This run uses the ASAP7 PDK with modified .lib files. The gates' delay, capacitance and power values were changed, so the results differ from those of the original ASAP7. The other PDK files (.lef, .gds, wire RC) are unchanged.

===== src/rtl/fifo_stream_out.sv =====
// Read-side adapter for the synchronous FIFO: turns pop/registered-q into a
// valid/ready stream, absorbing the one-cycle read latency in a small buffer.
module fifo_stream_out #(
  parameter int WIDTH       = 8,
  parameter int BUF_DEPTH   = 2,
  parameter int LEVEL_WIDTH = 4
) (
  input  logic                   clk,
  input  logic                   rst,
  input  logic                   fifo_empty,
  input  logic [WIDTH-1:0]       fifo_q,
  output logic                   fifo_pop,
  output logic [WIDTH-1:0]       out_data,
  output logic                   out_valid,
  input  logic                   out_ready,
  output logic [LEVEL_WIDTH-1:0] level
);

  localparam int PTR_W = $clog2(BUF_DEPTH);
  localparam logic [PTR_W-1:0]       LAST_PTR  = PTR_W'(BUF_DEPTH - 1);
  localparam logic [LEVEL_WIDTH:0]   DEPTH_EXT = (LEVEL_WIDTH + 1)'(BUF_DEPTH);

  logic [WIDTH-1:0]       buf_mem [BUF_DEPTH];
  logic [PTR_W-1:0]       rd_ptr;
  logic [PTR_W-1:0]       wr_ptr;
  logic [LEVEL_WIDTH-1:0] buf_count;
  logic                   inflight;
  logic                   take;
  logic [LEVEL_WIDTH:0]   committed;

  function automatic logic [PTR_W-1:0] next_ptr(input logic [PTR_W-1:0] p);
    return (p == LAST_PTR) ? '0 : p + PTR_W'(1);
  endfunction

  assign out_valid = (buf_count != '0);
  assign out_data  = buf_mem[rd_ptr];
  assign level     = buf_count;
  assign take      = out_valid & out_ready;

  // Slots already spoken for once this cycle's take leaves; the extra bit keeps
  // the sum from wrapping. out_ready reaches fifo_pop combinationally here.
  assign committed = {1'b0, buf_count} + (LEVEL_WIDTH + 1)'(inflight)
                   - (LEVEL_WIDTH + 1)'(take);
  assign fifo_pop  = !rst && !fifo_empty && (committed < DEPTH_EXT);

  always_ff @(posedge clk) begin
    if (rst) begin
      rd_ptr    <= '0;
      wr_ptr    <= '0;
      buf_count <= '0;
      inflight  <= 1'b0;
    end else begin
      inflight <= fifo_pop;
      if (take)
        rd_ptr <= next_ptr(rd_ptr);
      if (inflight)
        wr_ptr <= next_ptr(wr_ptr);
      case ({inflight, take})
        2'b10:   buf_count <= buf_count + LEVEL_WIDTH'(1);
        2'b01:   buf_count <= buf_count - LEVEL_WIDTH'(1);
        default: buf_count <= buf_count;
      endcase
    end
  end

  // Storage needs no reset; a word returning during reset is dropped.
  always_ff @(posedge clk) begin
    if (!rst && inflight)
      buf_mem[wr_ptr] <= fifo_q;
  end

endmodule

===== config.mk =====
export PLATFORM = asap7
export DESIGN_NAME = fifo_stream_out
export DESIGN_NICKNAME = d
export VERILOG_FILES = /design/src/rtl/fifo_stream_out.sv
export SDC_FILE = /design/constraint.sdc
export NUM_CORES = 1
export LEC_CHECK = 0
export BUFFER_PORTS_ARGS = -buffer_cell BUFx2_ASAP7_75t_R
export CAP_MARGIN = 0
export CORE_UTILIZATION = 60
export CORNER = TC
export CTS_CLUSTER_DIAMETER = 30
export DETAILED_ROUTE_END_ITERATION = 10
export PLACE_DENSITY = 0.89
export SYNTH_ARGS = -nofsm -noshare
export SYNTH_HDL_FRONTEND = slang
export SYNTH_SLANG_ARGS = --single-unit
export TC_NLDM_LIB_FILES = /design/modified/asap7sc7p5t_AO_RVT_TT_nldm_211120.lib /design/modified/asap7sc7p5t_INVBUF_RVT_TT_nldm_220122.lib /design/modified/asap7sc7p5t_OA_RVT_TT_nldm_211120.lib /design/modified/asap7sc7p5t_SIMPLE_RVT_TT_nldm_211120.lib /design/modified/asap7sc7p5t_SEQ_RVT_TT_nldm_220123.lib

===== constraint.sdc =====
# times in ps, capacitances in fF
create_clock -name clk -period 1290 [get_ports clk]
set_input_delay 258 -clock clk [delete_from_list [all_inputs] [get_ports clk]]
set_output_delay 258 -clock clk [all_outputs]
set_load 1 [all_outputs]

===== asap7_excerpts/config.mk =====
# Excerpt of asap7/config.mk
# The design's config.mk overrides what is set with ?=.
export DONT_USE_CELLS          = *x1p*_ASAP7* *xp*_ASAP7*
export DONT_USE_CELLS          += SDF* ICG*
export PLACE_DENSITY ?= 0.60
export MIN_ROUTING_LAYER       ?= M2
export MIN_CLK_ROUTING_LAYER   ?= M4
export MAX_ROUTING_LAYER       ?= M7

===== asap7_excerpts/tech.lef =====
# Excerpt of asap7/lef/asap7_tech_1x_201209.lef
LAYER M1
  TYPE ROUTING ;
  DIRECTION VERTICAL ;
  PITCH 0.036 ;
  WIDTH 0.018 ;
END M1
LAYER M2
  TYPE ROUTING ;
  DIRECTION HORIZONTAL ;
  WIDTH 0.018 ;
  PITCH 0.045 0.036 ;
END M2
LAYER M3
  TYPE ROUTING ;
  DIRECTION VERTICAL ;
  PITCH 0.036 ;
  WIDTH 0.018 ;
END M3
LAYER M4
  TYPE ROUTING ;
  DIRECTION HORIZONTAL ;
  PITCH 0.048 ;
  WIDTH 0.024 ;
END M4
LAYER M5
  TYPE ROUTING ;
  DIRECTION VERTICAL ;
  PITCH 0.048 ;
  WIDTH 0.024 ;
END M5
LAYER M6
  TYPE ROUTING ;
  DIRECTION HORIZONTAL ;
  PITCH 0.064 ;
  WIDTH 0.032 ;
END M6
LAYER M7
  TYPE ROUTING ;
  DIRECTION VERTICAL ;
  PITCH 0.064 ;
  WIDTH 0.032 ;
  TYPE ROUTING ;
  DIRECTION VERTICAL ;
END M7
# Excerpt of asap7/lef/asap7sc7p5t_28_R_1x_220121a.lef
SITE asap7sc7p5t
  CLASS CORE ;
  SIZE 0.054 BY 0.270 ;
END asap7sc7p5t

===== asap7_excerpts/setRC.tcl =====
# Excerpt of asap7/setRC.tcl
# Resistance in kohm and capacitance in fF, per um of wire. Final timing uses extracted values instead.
set_layer_rc -layer M2 -resistance 4.62311E-02 -capacitance 1.84542E-01
set_layer_rc -layer M3 -resistance 3.63251E-02 -capacitance 1.53955E-01
set_layer_rc -layer M4 -resistance 2.03083E-02 -capacitance 1.89434E-01
set_layer_rc -layer M5 -resistance 1.93005E-02 -capacitance 1.71593E-01
set_layer_rc -layer M6 -resistance 1.18619E-02 -capacitance 1.76146E-01
set_layer_rc -layer M7 -resistance 1.25311E-02 -capacitance 1.47030E-01
set_wire_rc -signal -resistance 3.23151E-02 -capacitance 1.73323E-01
set_wire_rc -clock -resistance 5.13971E-02 -capacitance 1.44549E-01

===== asap7_excerpts/modified/cells.lib =====
/* modified .lib (not the original values) */
/* An excerpt, not the whole library; the values are the modified ones that the flow read. Cells:
   for some kinds of gate, the type with the most total area after synthesis of run 1. It also
   covers part of the worst setup path after layout of run 1. Delay tables are given for some arcs
   of that path, cut to the rows and columns near its slews and loads. Of an arc's conditions, only
   those that set its delay on the path are kept. Further tables are examples, with their first few
   index points only. Units and nominal conditions, the same in each file, are given once. Other
   cells, attributes and tables are omitted. */
/* /design/modified/asap7sc7p5t_AO_RVT_TT_nldm_211120.lib (modified) */
library (asap7sc7p5t_AO_RVT_TT_nldm_211120) {
  delay_model : table_lookup;
  capacitive_load_unit (1,ff);
  leakage_power_unit : "1pW";
  time_unit : "1ps";
  voltage_unit : "1V";
  nom_voltage : 0.7;
  lu_table_template (delay_template_7x7_x1) {
    variable_1 : input_net_transition;
    variable_2 : total_output_net_capacitance;
  }
  cell (AO21x1_ASAP7_75t_R) {
    area : 0.08748;
    leakage_power () {
      value : 218.399;
    }
    pin (Y) {
      direction : output;
      function : "(A1 * A2) + (B)";
      timing () {
        related_pin : "A1";
        timing_sense : positive_unate;
        timing_type : combinational;
        cell_rise (delay_template_7x7_x1) {
          index_1 ("5, 10");
          index_2 ("0.72, 1.44");
          values ( \
            "21.5405, 25.7683", \
            "22.9718, 27.1976" \
          );
        }
      }
    }
    pin (A1) {
      direction : input;
      capacitance : 0.472621;
      rise_capacitance : 0.472621;
      fall_capacitance : 0.465357;
    }
    pin (A2) {
      direction : input;
      capacitance : 0.484517;
      rise_capacitance : 0.484517;
      fall_capacitance : 0.484168;
    }
    pin (B) {
      direction : input;
      capacitance : 0.485126;
      rise_capacitance : 0.479833;
      fall_capacitance : 0.485126;
    }
  }
}
/* /design/modified/asap7sc7p5t_INVBUF_RVT_TT_nldm_220122.lib (modified) */
library (asap7sc7p5t_INVBUF_RVT_TT_nldm_211120) {
  lu_table_template (delay_template_7x7_x1) {
    variable_1 : input_net_transition;
    variable_2 : total_output_net_capacitance;
  }
  cell (BUFx2_ASAP7_75t_R) {
    area : 0.0729;
    leakage_power () {
      value : 379.264;
    }
    pin (Y) {
      direction : output;
      function : "A";
      timing () {
        related_pin : "A";
        timing_sense : positive_unate;
        timing_type : combinational;
        cell_rise (delay_template_7x7_x1) {
          index_1 ("10, 20, 40");
          index_2 ("1.44, 2.88, 5.76");
          values ( \
            "32.7631, 38.4463, 49.099", \
            "38.4193, 44.141, 54.5557", \
            "47.7983, 53.6992, 64.2226" \
          );
        }
        cell_fall (delay_template_7x7_x1) {
          index_1 ("5, 10");
          index_2 ("1.44, 2.88");
          values ( \
            "31.9514, 37.2256", \
            "34.8669, 40.1787" \
          );
        }
      }
    }
    pin (A) {
      direction : input;
      capacitance : 0.534279;
      rise_capacitance : 0.534279;
      fall_capacitance : 0.53423;
    }
  }
  cell (INVx1_ASAP7_75t_R) {
    area : 0.04374;
    leakage_power () {
      value : 79.8077;
    }
    pin (Y) {
      direction : output;
      function : "!A";
      timing () {
        related_pin : "A";
        timing_sense : negative_unate;
        timing_type : combinational;
        cell_rise (delay_template_7x7_x1) {
          index_1 ("20, 40");
          index_2 ("2.88, 5.76, 11.52, 23.04");
          values ( \
            "20.5297, 31.4838, 53.3905, 97.4908", \
            "27.389, 38.763, 60.6376, 104.564" \
          );
        }
      }
    }
    pin (A) {
      direction : input;
      capacitance : 0.446348;
      rise_capacitance : 0.446348;
      fall_capacitance : 0.446146;
    }
  }
}
/* /design/modified/asap7sc7p5t_OA_RVT_TT_nldm_211120.lib (modified) */
library (asap7sc7p5t_OA_RVT_TT_nldm_211120) {
  lu_table_template (delay_template_7x7_x1) {
    variable_1 : input_net_transition;
    variable_2 : total_output_net_capacitance;
  }
  power_lut_template (power_template_7x7_x1) {
    variable_1 : input_transition_time;
    variable_2 : total_output_net_capacitance;
  }
  cell (OA211x2_ASAP7_75t_R) {
    area : 0.11664;
    pin (Y) {
      direction : output;
      function : "(A1 * B * C) + (A2 * B * C)";
      timing () {
        related_pin : "C";
        timing_sense : positive_unate;
        timing_type : combinational;
        when : "(A1 * !A2 * B)";
        cell_rise (delay_template_7x7_x1) {
          index_1 ("20, 40, 80");
          index_2 ("1.44, 2.88, 5.76");
          values ( \
            "33.4758, 38.0762, 45.7533", \
            "37.0742, 41.692, 49.411", \
            "42.7676, 47.5006, 55.3164" \
          );
        }
      }
    }
    pin (A1) {
      direction : input;
      capacitance : 0.336783;
      rise_capacitance : 0.333355;
      fall_capacitance : 0.336783;
    }
    pin (A2) {
      direction : input;
      capacitance : 0.356667;
      rise_capacitance : 0.356489;
      fall_capacitance : 0.356667;
    }
    pin (B) {
      direction : input;
      capacitance : 0.27173;
      rise_capacitance : 0.27173;
      fall_capacitance : 0.267409;
    }
    pin (C) {
      direction : input;
      capacitance : 0.279073;
      rise_capacitance : 0.279073;
      fall_capacitance : 0.273141;
    }
  }
  cell (OA21x2_ASAP7_75t_R) {
    area : 0.10206;
    leakage_power () {
      value : 238.281;
    }
    pin (Y) {
      direction : output;
      function : "(A1 * B) + (A2 * B)";
      internal_power () {
        related_pin : "B";
        when : "(!A1 * A2)";
        rise_power (power_template_7x7_x1) {
          index_1 ("5, 10");
          index_2 ("1.44, 2.88, 5.76");
          values ( \
            "0.161334, 0.16913, 0.177041", \
            "0.157895, 0.165456, 0.173568" \
          );
        }
      }
    }
    pin (A1) {
      direction : input;
      capacitance : 0.382732;
      rise_capacitance : 0.37753;
      fall_capacitance : 0.382732;
    }
    pin (A2) {
      direction : input;
      capacitance : 0.403575;
      rise_capacitance : 0.402908;
      fall_capacitance : 0.403575;
    }
    pin (B) {
      direction : input;
      capacitance : 0.395131;
      rise_capacitance : 0.395131;
      fall_capacitance : 0.389927;
    }
  }
}
/* /design/modified/asap7sc7p5t_SIMPLE_RVT_TT_nldm_211120.lib (modified) */
library (asap7sc7p5t_SIMPLE_RVT_TT_nldm_211120) {
  lu_table_template (delay_template_7x7_x1) {
    variable_1 : input_net_transition;
    variable_2 : total_output_net_capacitance;
  }
  power_lut_template (power_template_7x7_x1) {
    variable_1 : input_transition_time;
    variable_2 : total_output_net_capacitance;
  }
  cell (AND3x1_ASAP7_75t_R) {
    area : 0.08748;
    leakage_power () {
      value : 230.74;
    }
    pin (Y) {
      direction : output;
      function : "(A * B * C)";
      timing () {
        related_pin : "A";
        timing_sense : positive_unate;
        timing_type : combinational;
        cell_rise (delay_template_7x7_x1) {
          index_1 ("40, 80, 160");
          index_2 ("0.72, 1.44");
          values ( \
            "45.7882, 51.4586", \
            "55.54, 61.2217", \
            "69.3056, 75.1908" \
          );
        }
      }
    }
    pin (A) {
      direction : input;
      capacitance : 0.566165;
      rise_capacitance : 0.565538;
      fall_capacitance : 0.566165;
    }
    pin (B) {
      direction : input;
      capacitance : 0.530894;
      rise_capacitance : 0.530894;
      fall_capacitance : 0.519457;
    }
    pin (C) {
      direction : input;
      capacitance : 0.530198;
      rise_capacitance : 0.530198;
      fall_capacitance : 0.517706;
    }
  }
  cell (FAx1_ASAP7_75t_R) {
    area : 0.20412;
    leakage_power () {
      value : 409.525;
    }
    pin (CON) {
      direction : output;
      function : "(!A * !B) + (!A * !CI) + (!B * !CI)";
      timing () {
        related_pin : "A";
        timing_sense : negative_unate;
        timing_type : combinational;
        cell_rise (delay_template_7x7_x1) {
          index_1 ("5, 10");
          index_2 ("0.72, 1.44, 2.88");
          values ( \
            "25.6467, 33.17, 48.1345", \
            "27.783, 35.3781, 50.3242" \
          );
        }
      }
    }
    pin (SN) {
      direction : output;
      function : "(A * B * !CI) + (A * !B * CI) + (!A * B * CI) + (!A * !B * !CI)";
    }
    pin (A) {
      direction : input;
      capacitance : 1.69907;
      rise_capacitance : 1.69566;
      fall_capacitance : 1.69907;
    }
    pin (B) {
      direction : input;
      capacitance : 1.85694;
      rise_capacitance : 1.85615;
      fall_capacitance : 1.85694;
    }
    pin (CI) {
      direction : input;
      capacitance : 1.38985;
      rise_capacitance : 1.38784;
      fall_capacitance : 1.38985;
    }
  }
  cell (NAND2x1_ASAP7_75t_R) {
    area : 0.08748;
    leakage_power () {
      value : 176.085;
    }
    pin (Y) {
      direction : output;
      function : "(!A) + (!B)";
      timing () {
        related_pin : "A";
        timing_sense : negative_unate;
        timing_type : combinational;
        cell_rise (delay_template_7x7_x1) {
          index_1 ("5, 10, 20");
          index_2 ("0.72, 1.44");
          values ( \
            "10.9997, 14.1418", \
            "12.818, 16.0632", \
            "16.6957, 19.8798" \
          );
        }
      }
      internal_power () {
        related_pin : "B";
        rise_power (power_template_7x7_x1) {
          index_1 ("5, 10");
          index_2 ("0.72, 1.44, 2.88");
          values ( \
            "0.139604, 0.145158, 0.149656", \
            "0.134112, 0.138463, 0.143496" \
          );
        }
      }
    }
    pin (A) {
      direction : input;
      capacitance : 0.693128;
      rise_capacitance : 0.693128;
      fall_capacitance : 0.66778;
    }
    pin (B) {
      direction : input;
      capacitance : 0.693232;
      rise_capacitance : 0.69219;
      fall_capacitance : 0.693232;
    }
  }
  cell (NOR2x1_ASAP7_75t_R) {
    area : 0.08748;
    leakage_power () {
      value : 113.247;
    }
    pin (Y) {
      direction : output;
      function : "(!A * !B)";
      timing () {
        related_pin : "A";
        timing_sense : negative_unate;
        timing_type : combinational;
        cell_rise (delay_template_7x7_x1) {
          index_1 ("5, 10, 20");
          index_2 ("0.72, 1.44, 2.88");
          values ( \
            "9.59102, 12.4904, 18.2021", \
            "11.1448, 14.0671, 19.8085", \
            "13.6119, 16.8636, 22.6358" \
          );
        }
      }
    }
    pin (A) {
      direction : input;
      capacitance : 0.771047;
      rise_capacitance : 0.742082;
      fall_capacitance : 0.771047;
    }
    pin (B) {
      direction : input;
      capacitance : 0.783229;
      rise_capacitance : 0.783229;
      fall_capacitance : 0.781327;
    }
  }
  cell (OR3x1_ASAP7_75t_R) {
    area : 0.08748;
    leakage_power () {
      value : 258.821;
    }
    pin (Y) {
      direction : output;
      function : "(A) + (B) + (C)";
      timing () {
        related_pin : "A";
        timing_sense : positive_unate;
        timing_type : combinational;
        cell_rise (delay_template_7x7_x1) {
          index_1 ("5, 10");
          index_2 ("0.72, 1.44, 2.88");
          values ( \
            "18.6266, 22.911, 31.053", \
            "20.9726, 25.2489, 33.4037" \
          );
        }
      }
    }
    pin (A) {
      direction : input;
      capacitance : 0.561934;
      rise_capacitance : 0.561934;
      fall_capacitance : 0.559941;
    }
    pin (B) {
      direction : input;
      capacitance : 0.525409;
      rise_capacitance : 0.514656;
      fall_capacitance : 0.525409;
    }
    pin (C) {
      direction : input;
      capacitance : 0.525681;
      rise_capacitance : 0.513924;
      fall_capacitance : 0.525681;
    }
  }
  cell (XOR2x2_ASAP7_75t_R) {
    area : 0.16038;
    leakage_power () {
      value : 646.096;
    }
    pin (Y) {
      direction : output;
      function : "(A * !B) + (!A * B)";
      timing () {
        related_pin : "A";
        timing_sense : positive_unate;
        timing_type : combinational;
        when : "!B";
        cell_rise (delay_template_7x7_x1) {
          index_1 ("5, 10, 20");
          index_2 ("1.44, 2.88");
          values ( \
            "35.8358, 41.9134", \
            "37.7125, 43.7859", \
            "41.1922, 47.2373" \
          );
        }
      }
    }
    pin (A) {
      direction : input;
      capacitance : 0.709044;
      rise_capacitance : 0.646143;
      fall_capacitance : 0.709044;
    }
    pin (B) {
      direction : input;
      capacitance : 0.748464;
      rise_capacitance : 0.748464;
      fall_capacitance : 0.742539;
    }
  }
}
/* /design/modified/asap7sc7p5t_SEQ_RVT_TT_nldm_220123.lib (modified) */
library (asap7sc7p5t_SEQ_RVT_TT_nldm_220123) {
  lu_table_template (delay_template_7x7) {
    variable_1 : input_net_transition;
    variable_2 : total_output_net_capacitance;
  }
  power_lut_template (passive_power_template_7x1) {
    variable_1 : input_transition_time;
  }
  cell (DFFHQNx1_ASAP7_75t_R) {
    area : 0.2916;
    leakage_power () {
      value : 314.74;
    }
    pin (QN) {
      direction : output;
      function : "IQN";
      timing () {
        related_pin : "CLK";
        timing_sense : non_unate;
        timing_type : rising_edge;
        cell_rise (delay_template_7x7) {
          index_1 ("5, 10");
          index_2 ("0.72, 1.44");
          values ( \
            "63.2956, 69.874", \
            "65.6253, 72.2111" \
          );
        }
      }
    }
    pin (CLK) {
      direction : input;
      capacitance : 0.351305;
      rise_capacitance : 0.351106;
      fall_capacitance : 0.351305;
      internal_power () {
        when : "(!D * !QN)";
        fall_power (passive_power_template_7x1) {
          index_1 ("5, 10");
          values ( \
            "0.654174, 0.650262" \
          );
        }
      }
    }
    pin (D) {
      direction : input;
      capacitance : 0.413528;
      rise_capacitance : 0.413528;
      fall_capacitance : 0.411222;
    }
    ff (IQN,IQNN) {
      clocked_on : "CLK";
      next_state : "!D";
    }
  }
}

The following results are with the modified .lib, not the original.
[Word level (Yosys, flattened, before mapping)]
Memories as Yosys holds them, arrays and structs flattened. A register that Yosys moved wholly into a read port is not among the register bits.
Index checks and enable logic that the tools add are counted.
Word-level totals
  output and inout port bits: 14
  memories: 1
  flip-flop bits (word level): 7
  input bits: 12
  bits in writable memories: 16
  logic and storage cells: 29
Cells by class
  equality and inequality tests: 2
  bitwise logic cells: 1
  $lt $le $gt $ge: 1
  multiplexer cells: 7
  add/sub/neg operators: 6
  reduce and logical (&&, ||, !) cells: 7
Memory list
  buf_mem: words 2, bits a word 8, read ports 1, clocked after memory_dff 1, wr ports 1, RTL line 23  | logic [WIDTH-1:0] buf_mem [BUF_DEPTH];
Operator list (number)
  one-hot mux 4 bit (2 select lines): 1
  two-way mux 1 bit: 6
  adder 4 x 1 -> 5 bit: 1
  < comparator 5 x 2 -> 1 bit (second input constant): 1
  subtractor 5 x 1 -> 5 bit: 1
  adder 4 x 1 -> 4 bit (second input constant): 1
  nonzero test 4 bit: 1
  subtractor 4 x 1 -> 4 bit (second input constant): 1
  logical AND 1 bit: 3
  adder 1 bit (second input constant): 2
  == test 2 x 1 -> 1 bit (second input constant): 1
  == test 2 bit (second input constant): 1
  logical NOT 1 bit: 2
  nonzero test 2 bit: 1
  AND 1 bit: 1

[Depth between registers and ports, before layout]
Gate-level depths: netlist of run 1.
  depth in word-level cells: 5
  mapped depth: 10
  mapped depth without buffers: 8

[Least setup slack after synthesis of run 1]
OpenSTA, ideal clock, no wires.
  path kind: in2out
  from: input port rst
  to: output port fifo_pop
  buffers on the path: 1
  setup slack: 645.3 ps
  data required time: 1032.0 ps
  arrival: 386.7 ps
  stages on the path: 4
  path through: INVx1 > AND3x1 > OA211x2 > BUFx2
On the way
  word-level cells in the longest chain between the ends: 3
RTL lines
  start: declaration: RTL line 9  | input logic rst,
  logical NOT 1 bit: RTL line 44  | assign fifo_pop = !rst && !fifo_empty && (committed < DEPTH_EXT);
  logical AND 1 bit (2 in a row): RTL line 44
  end: declaration: RTL line 12  | output logic fifo_pop,
No other way between the ends.

[Final worst setup path of run 1]
Ends and elaborated chain as after synthesis.

[Use of the excerpt's cells after synthesis of run 1]
Cells by type
  DFFHQNx1: number 24, area of all instances 6.998 um2
  OA21x2: number 17, area of all instances 1.735 um2
  NAND2x1: number 19, area of all instances 1.662 um2
  BUFx2: number 22, area of all instances 1.604 um2
  AO21x1: number 14, area of all instances 1.225 um2
  INVx1: number 21, area of all instances 0.919 um2
  NOR2x1: number 10, area of all instances 0.875 um2
  AND3x1: number 7, area of all instances 0.612 um2
  OA211x2: number 4, area of all instances 0.467 um2
  OR3x1: number 3, area of all instances 0.262 um2
  FAx1: number 1, area of all instances 0.204 um2
  XOR2x2: number 1, area of all instances 0.160 um2
  other types (12): number 20, area of all instances 2.435 um2
  total: number 163, area of all instances 19.158 um2

[Cell delays on the worst setup path of the routed design of run 1]
With extracted wires. A load is pins plus wire; the timer also models wire resistance, so a delay can differ from the table's value at that load.
Start of the path
  path kind: in2out
  input arrival: 258.0 ps
Arcs
  BUFx2: timing arc A -> Y, edge in and out fall -> fall, input wire delay 0.0 ps, input slew 0.1 ps, output load 2.08 fF, cell delay 31.3 ps
  INVx1: timing arc A -> Y, edge in and out fall -> rise, input wire delay 0.1 ps, input slew 20.5 ps, output load 6.04 fF, cell delay 32.4 ps
  AND3x1: timing arc A -> Y, edge in and out rise -> rise, input wire delay 0.9 ps, input slew 56.6 ps, output load 0.90 fF, cell delay 51.2 ps
  OA211x2: timing arc C -> Y, edge in and out rise -> rise, input wire delay 0.1 ps, input slew 22.4 ps, output load 0.75 fF, cell delay 31.7 ps
  BUFx2: timing arc A -> Y, edge in and out rise -> rise, input wire delay 0.1 ps, input slew 13.3 ps, output load 1.10 fF, cell delay 33.2 ps
At the end point
  arrival: 439.1 ps
  data required time: 1032.0 ps
  setup slack: 592.9 ps

The following results are with the modified .lib, not the original.
==> flow_metrics.tcl, run 1 <==
set metrics [dict create \
    layout_commonest_cell "BUFx2" \
    synthDistinctLibCells 24 \
    grt_remaining_overflow 0 \
    end_kind "output pin" \
    first_global_vias 1229 \
    cpPeakStageDelay_ps 51 \
    final_hold_viol_count 0 \
    m4_wirelength_um 23 \
    crit_top_cell "BUFx2" \
    dpl_cell_area_um2 20.1 \
    hold_slack_ps 76.6 \
    place_inst 202 \
    std_cell_rows 20 \
    tritoncts "done" \
    drive_above_1_share_pct 34.3 \
    cp.arrival_ps 439 \
    fp.dieH_um 7.65 \
    cts_resized 0 \
    period_needed_ps 697 \
    drv_cap 0 \
    drtPass1Iterations 2 \
    setup_tns_ps 0 \
    wl_m2_um 104 \
    post-place-ws_ps 594 \
    ios 26 \
    ys_ff_latch 24 \
    via_per_inst 6.00 \
    post-route-period-util_pct 54.0 \
    power.leakage_nw 27.4 \
    yosysWarnings 1 \
    drtIter0Drc 64 \
    peakVddDrop_mv 2.70 \
    cp_top_family "buffers and inverters" \
    status "finished, final reports clean" \
    crit_type "primary input to output pin" \
    ys_seq_area_share_pct 36.5 \
    initial_core_util_pct 63.2 \
    drc 0 \
    setup_violations 0 \
    powerDensity_mw_per_mm2 5970 \
    clkLatencyLatePin_ps 82 \
    diodes 0 \
    cp-startpoint "rst" \
    syn_avg_cell_area_um2 0.118 \
    track_usage_pct 6.29 \
    grt_max_degree 17 \
    vias 1235 \
    wl_m3_um 137 \
    area_growth_pct 6.62 \
    fmax_mhz 1430 \
    hpwlAfterDp_um 215 \
    rsz0062_at_grt "false" \
    m3_usage_pct 12.2 \
    final_cell_mix "BUFx2, DFFHQNx1, INVx1, NAND2x1, OA21x2" \
    clkTransAtPathRegs_ps 59 \
    nNetsFinal 180 \
    final_max_slew_viol_count 0 \
    slew_headroom_pct 45.8 \
    syn_inst 163 \
    cts_buffers 3 \
    skew_ps 5.09 \
    routabilityCongestion 0.462 \
    post-cts-setup-buffer-count 0 \
    totalWireLength_um 282 \
    cp.buffers_inverters 3 \
    grt_pass1_wl_um 488 \
    power.total_uw 122 \
    cts_root_buf "BUFx2" \
    crit_chain "BUFx2, INVx1, AND3x1, OA211x2, BUFx2" \
    hp-start "buf_mem[1][4]" \
    worstMarginPinSlew_ps 174 \
    cts-htree-levels 1 \
    final_util_pct 67.4 \
    die_x_um 7.65 \
    antenna_left 0 \
    cts_max_path_buffers 2 \
    cts_sinks 24 \
    startpoint_type "primary input" \
    hp-class "register to register" \
    grtUsagem2_pct 13.5 \
    synth_fp_nets 176 \
    critPathSlowestCell "AND3x1" \
    crit_required_ps 1032 \
    io_buffer_count 25 \
    grt.busiest_layer "M2" \
    r2r-start "level[0]" \
    core_um2 30.3 \
    globalRoutem4Util_pct 2.76 \
    fin_area_um2 20.4 \
    cts-hold-fix-buffers 0 \
    setup_ws_ps 593 \
    cp_max_fo 9 \
    stdcell_count 206 \
    routedWlPerCell_um 1.37 \
    netlist_area_um2 19.2 \
    design.die.area_um2 58.5 \
]
worst paths after layout:
kind | slack (ps) | cells after the start | to
max | 593 | 5 | fifo_pop
min | 77 | 2 | buf_mem[1][4]
max reg2reg | 866 | 8 | level[2]
min reg2reg | 77 | 2 | buf_mem[1][4]
registers in the layout (all words and copies together), names as in the netlist, named ones only:
register  flops
inflight      1
level         4
wr_ptr        1
buf_mem      16
rd_ptr        1
report_power, final:
group          internal [mW]  total [mW]  switching, mW
clock                0.00328     0.00874        0.00546
sequential            0.0460      0.0554        0.00937
combinational         0.0356      0.0579         0.0223
worst reg2reg max path, stage delays in order, from the launching register on:
cell and delay, ps:
DFFHQNx1 119, AND4x2 88, INVx1 18, AND3x1 34, FAx1 40, INVx1 14
OR4x1 60, AOI21x1 17, OA21x2 26
cells by family after synthesis:
| group | Yosys count | synth area share (%) |
|---|---|---|
| compound gates | 41 | 22.1 |
| xor+xnor | 1 | 0.837 |
| fa+ha+maj | 1 | 1.07 |
| buf+inv | 47 | 15.3 |
| flops | 24 | 36.5 |
| simple gates | 49 | 24.1 |
routing by layer:
layer,up-vias,share of wire [%]
M4,20,8.2
M2,645,37
M7,-,0
M1,518,-
M3,52,49
M6,0,0
M5,0,5.7
final cells by class:
type                    count  area [um^2]
fillers                   155         9.90
multi-input cells          92         9.23
flip-flops and latches     24         7.00
repair buffers             25         1.82
well taps                  40         1.17
inverters                  21        0.919
clock buffers               3        0.219
clock inverters             1       0.0729
cell usage after synthesis:
library cell | instances | area, um^2
AO211x2 | 1 | 0.233
XOR2x2 | 1 | 0.160
BUFx3 | 3 | 0.262
AO21x1 | 14 | 1.22
DFFHQNx1 | 24 | 7.00
AND3x1 | 7 | 0.612
AND2x2 | 2 | 0.175
AOI21x1 | 1 | 0.117
OA21x2 | 17 | 1.74
AND4x1 | 2 | 0.204
NOR2x1 | 10 | 0.875
OR3x2 | 1 | 0.102
OR3x1 | 3 | 0.262
OAI21x1 | 4 | 0.467
OR4x1 | 2 | 0.204
INVx1 | 21 | 0.919
OA211x2 | 4 | 0.467
OR5x1 | 1 | 0.117
NAND2x1 | 19 | 1.66
BUFx2 | 22 | 1.60
AND5x2 | 1 | 0.292
AND4x2 | 1 | 0.117
FAx1 | 1 | 0.204
BUFx6f | 1 | 0.146
Note: power is estimated with default switching activity, not from simulation.
==> inputs of run 2 (changes only) <==
--- a/config.mk
+++ b/config.mk
@@ -7,11 +7,11 @@
 export LEC_CHECK = 0
 export BUFFER_PORTS_ARGS = -buffer_cell BUFx2_ASAP7_75t_R
 export CAP_MARGIN = 0
-export CORE_UTILIZATION = 60
+export CORE_UTILIZATION = 56
 export CORNER = TC
 export CTS_CLUSTER_DIAMETER = 30
 export DETAILED_ROUTE_END_ITERATION = 10
-export PLACE_DENSITY = 0.89
+export PLACE_DENSITY = 0.84
 export SYNTH_ARGS = -nofsm -noshare
 export SYNTH_HDL_FRONTEND = slang
 export SYNTH_SLANG_ARGS = --single-unit
==> constraint.sdc (replaced) <==
# times in ps, capacitances in fF
create_clock -name clk -period 725 [get_ports clk]
set_input_delay 145 -clock clk [delete_from_list [all_inputs] [get_ports clk]]
set_output_delay 145 -clock clk [all_outputs]
set_load 1 [all_outputs]
The following results are with the modified .lib, not the original.
==> run 2 against run 1 <==
  * Final cell count grew 0.97%
  * Clock-buffer cell count grew 1
  * Non-clock buffer count is the same
  * Largest cell class unchanged
  * Largest power group unchanged
==> flow_metrics.tcl, run 2 (synthesis results as in run 1) <==
set metrics [dict create \
    first_global_vias 1201 \
    min_to "buf_mem[1][7]" \
    design.die.area_um2 61.6 \
    whs_path_depth 2 \
    cts-hold-fix-buffers 0 \
    diodes 0 \
    via_per_inst 5.99 \
    end_kind "output pin" \
    period_needed_ps 521 \
    cts_root_buf "BUFx2" \
    place_inst 204 \
    drv_cap 0 \
    final_hold_viol_count 0 \
    skew_ps 8.16 \
    vias 1246 \
    worstMarginPinSlew_ps 171 \
    peakVddDrop_mv 5.82 \
    area_growth_pct 7.15 \
    clkTransAtPathRegs_ps 57 \
    die_x_um 7.85 \
    reg2reg_slack_ps 299 \
    fmax_mhz 1920 \
    critPathSlowestCell "DFFHQNx1" \
    cts_buffers 3 \
    final_util_pct 62.7 \
    stdcell_count 208 \
    grt_remaining_overflow 0 \
    slew_headroom_pct 46.6 \
    setup_tns_ps 0 \
    core_um2 32.8 \
    initial_core_util_pct 58.5 \
    fp.dieH_um 7.85 \
    ios 26 \
    grt_max_degree 17 \
    drive_above_1_share_pct 34.3 \
    io_buffer_count 25 \
    post-route-period-util_pct 71.9 \
    fill_cells 175 \
    r2r_cells 8 \
    cp.arrival_ps 376 \
    largest_reg_flops 16 \
    drtIter0Drc 38 \
    routabilityCongestion 0.467 \
    worstReg2RegEnd "level[2]" \
    power.leakage_nw 27.7 \
    powerDensity_mw_per_mm2 10700 \
    cp_max_fo 7 \
    rsz0062_at_grt "false" \
    post-place-ws_ps 255 \
    routedWlPerCell_um 1.38 \
    nNetsFinal 180 \
    crit_chain "AND2x2, AO21x1, AND3x1, OA211x2, BUFx2" \
    setup_violations 0 \
    totalWireLength_um 288 \
    tritoncts "done" \
    drc 0 \
    hp-class "register to register" \
    cp.buffers_inverters 1 \
    hpwlAfterDp_um 222 \
    final_max_slew_viol_count 0 \
    setup_ws_ps 204 \
    cts_max_path_buffers 2 \
    startpoint_type "register" \
    status "finished, final reports clean" \
    cp_top_family "flip-flops" \
    antenna_left 0 \
    cpPeakStageDelay_ps 107 \
    crit_required_ps 580 \
    r2r-start "level[0]" \
    cts_resized 0 \
    layout_commonest_cell "BUFx2" \
    grt_pass1_wl_um 493 \
    clkLatencyLatePin_ps 83 \
    drtPass1Iterations 4 \
    regMostFlops "buf_mem" \
    crit_type "register to output pin" \
    cts-htree-levels 1 \
    hp-start "buf_mem[1][7]" \
    cts_sinks 24 \
    final_cell_mix "BUFx2, DFFHQNx1, INVx1, NAND2x1, OA21x2" \
    track_usage_pct 6.25 \
    std_cell_rows 21 \
    post-cts-setup-buffer-count 0 \
]
## run 2: cell types whose count changed in the layout (fill, tap and decap cells not counted), sizes merged
cell	delta
BUF	+1
INV	-1
## run 2: metal layers
layer | track usage (%) | vias to the layer above | routed length, um
M7 | 0 | - | 0
M6 | 0 | 0 | 0
M5 | 2.59 | 0 | 15
M4 | 2.29 | 20 | 23
M3 | 12.7 | 64 | 144
M2 | 13.1 | 644 | 104
M1 | - | 518 | -
## run 2: worst max-delay path by stage
stage                          from       end  slack, ps  cells after the start
after detailed placement  out_ready  fifo_pop        255                      4
after global placement          rst  fifo_pop        260                      5
after floorplan            level[0]  level[2]        293                     10
after CTS                  level[2]  fifo_pop        203                      5
final                      level[2]  fifo_pop        204                      5
after global routing       level[2]  fifo_pop        189                      5
## run 2: final cells by class
cell class	count	area, um^2	area share [%]
inverters	21	0.919	4.47
well taps	42	1.22	5.97
multi-input cells	92	9.23	45.0
flip-flops and latches	24	7.00	34.1
clock buffers	4	0.335	1.63
repair buffers	25	1.82	8.88
## run 2: where the power goes
| part | switching [mW] | internal, mW | total (mW) |
|---|---|---|---|
| clock network | 0.00925 | 0.00893 | 0.0182 |
| logic | 0.0402 | 0.0634 | 0.104 |
| registers | 0.0165 | 0.0818 | 0.0984 |
## run 2: worst reg2reg max path: cells and delay by family (launching register included)
| kind | cells | stage delay (ps) |
|---|---|---|
| and+or+nand+nor | 3 | 183 |
| buffers and inverters | 2 | 33 |
| adders and majority gates | 1 | 41 |
| DFF | 1 | 119 |
| AOI/OAI and AO/OA | 2 | 43 |
## run 2: metrics by stage
| step | area (um^2) | power, mW | hold slack [ps] |
|---|---|---|---|
| 2_1_floorplan | 19.2 | 0.203 | 79.7 |
| 3_3_place_gp | 20.2 | 0.202 | 78.1 |
| 3_5_place_dp | 20.2 | 0.205 | 78.1 |
| 4_1_cts | 20.5 | 0.221 | 76.1 |
| 5_1_grt | 20.5 | 0.229 | 72.9 |
| 6_report | 20.5 | 0.220 | 76.0 |
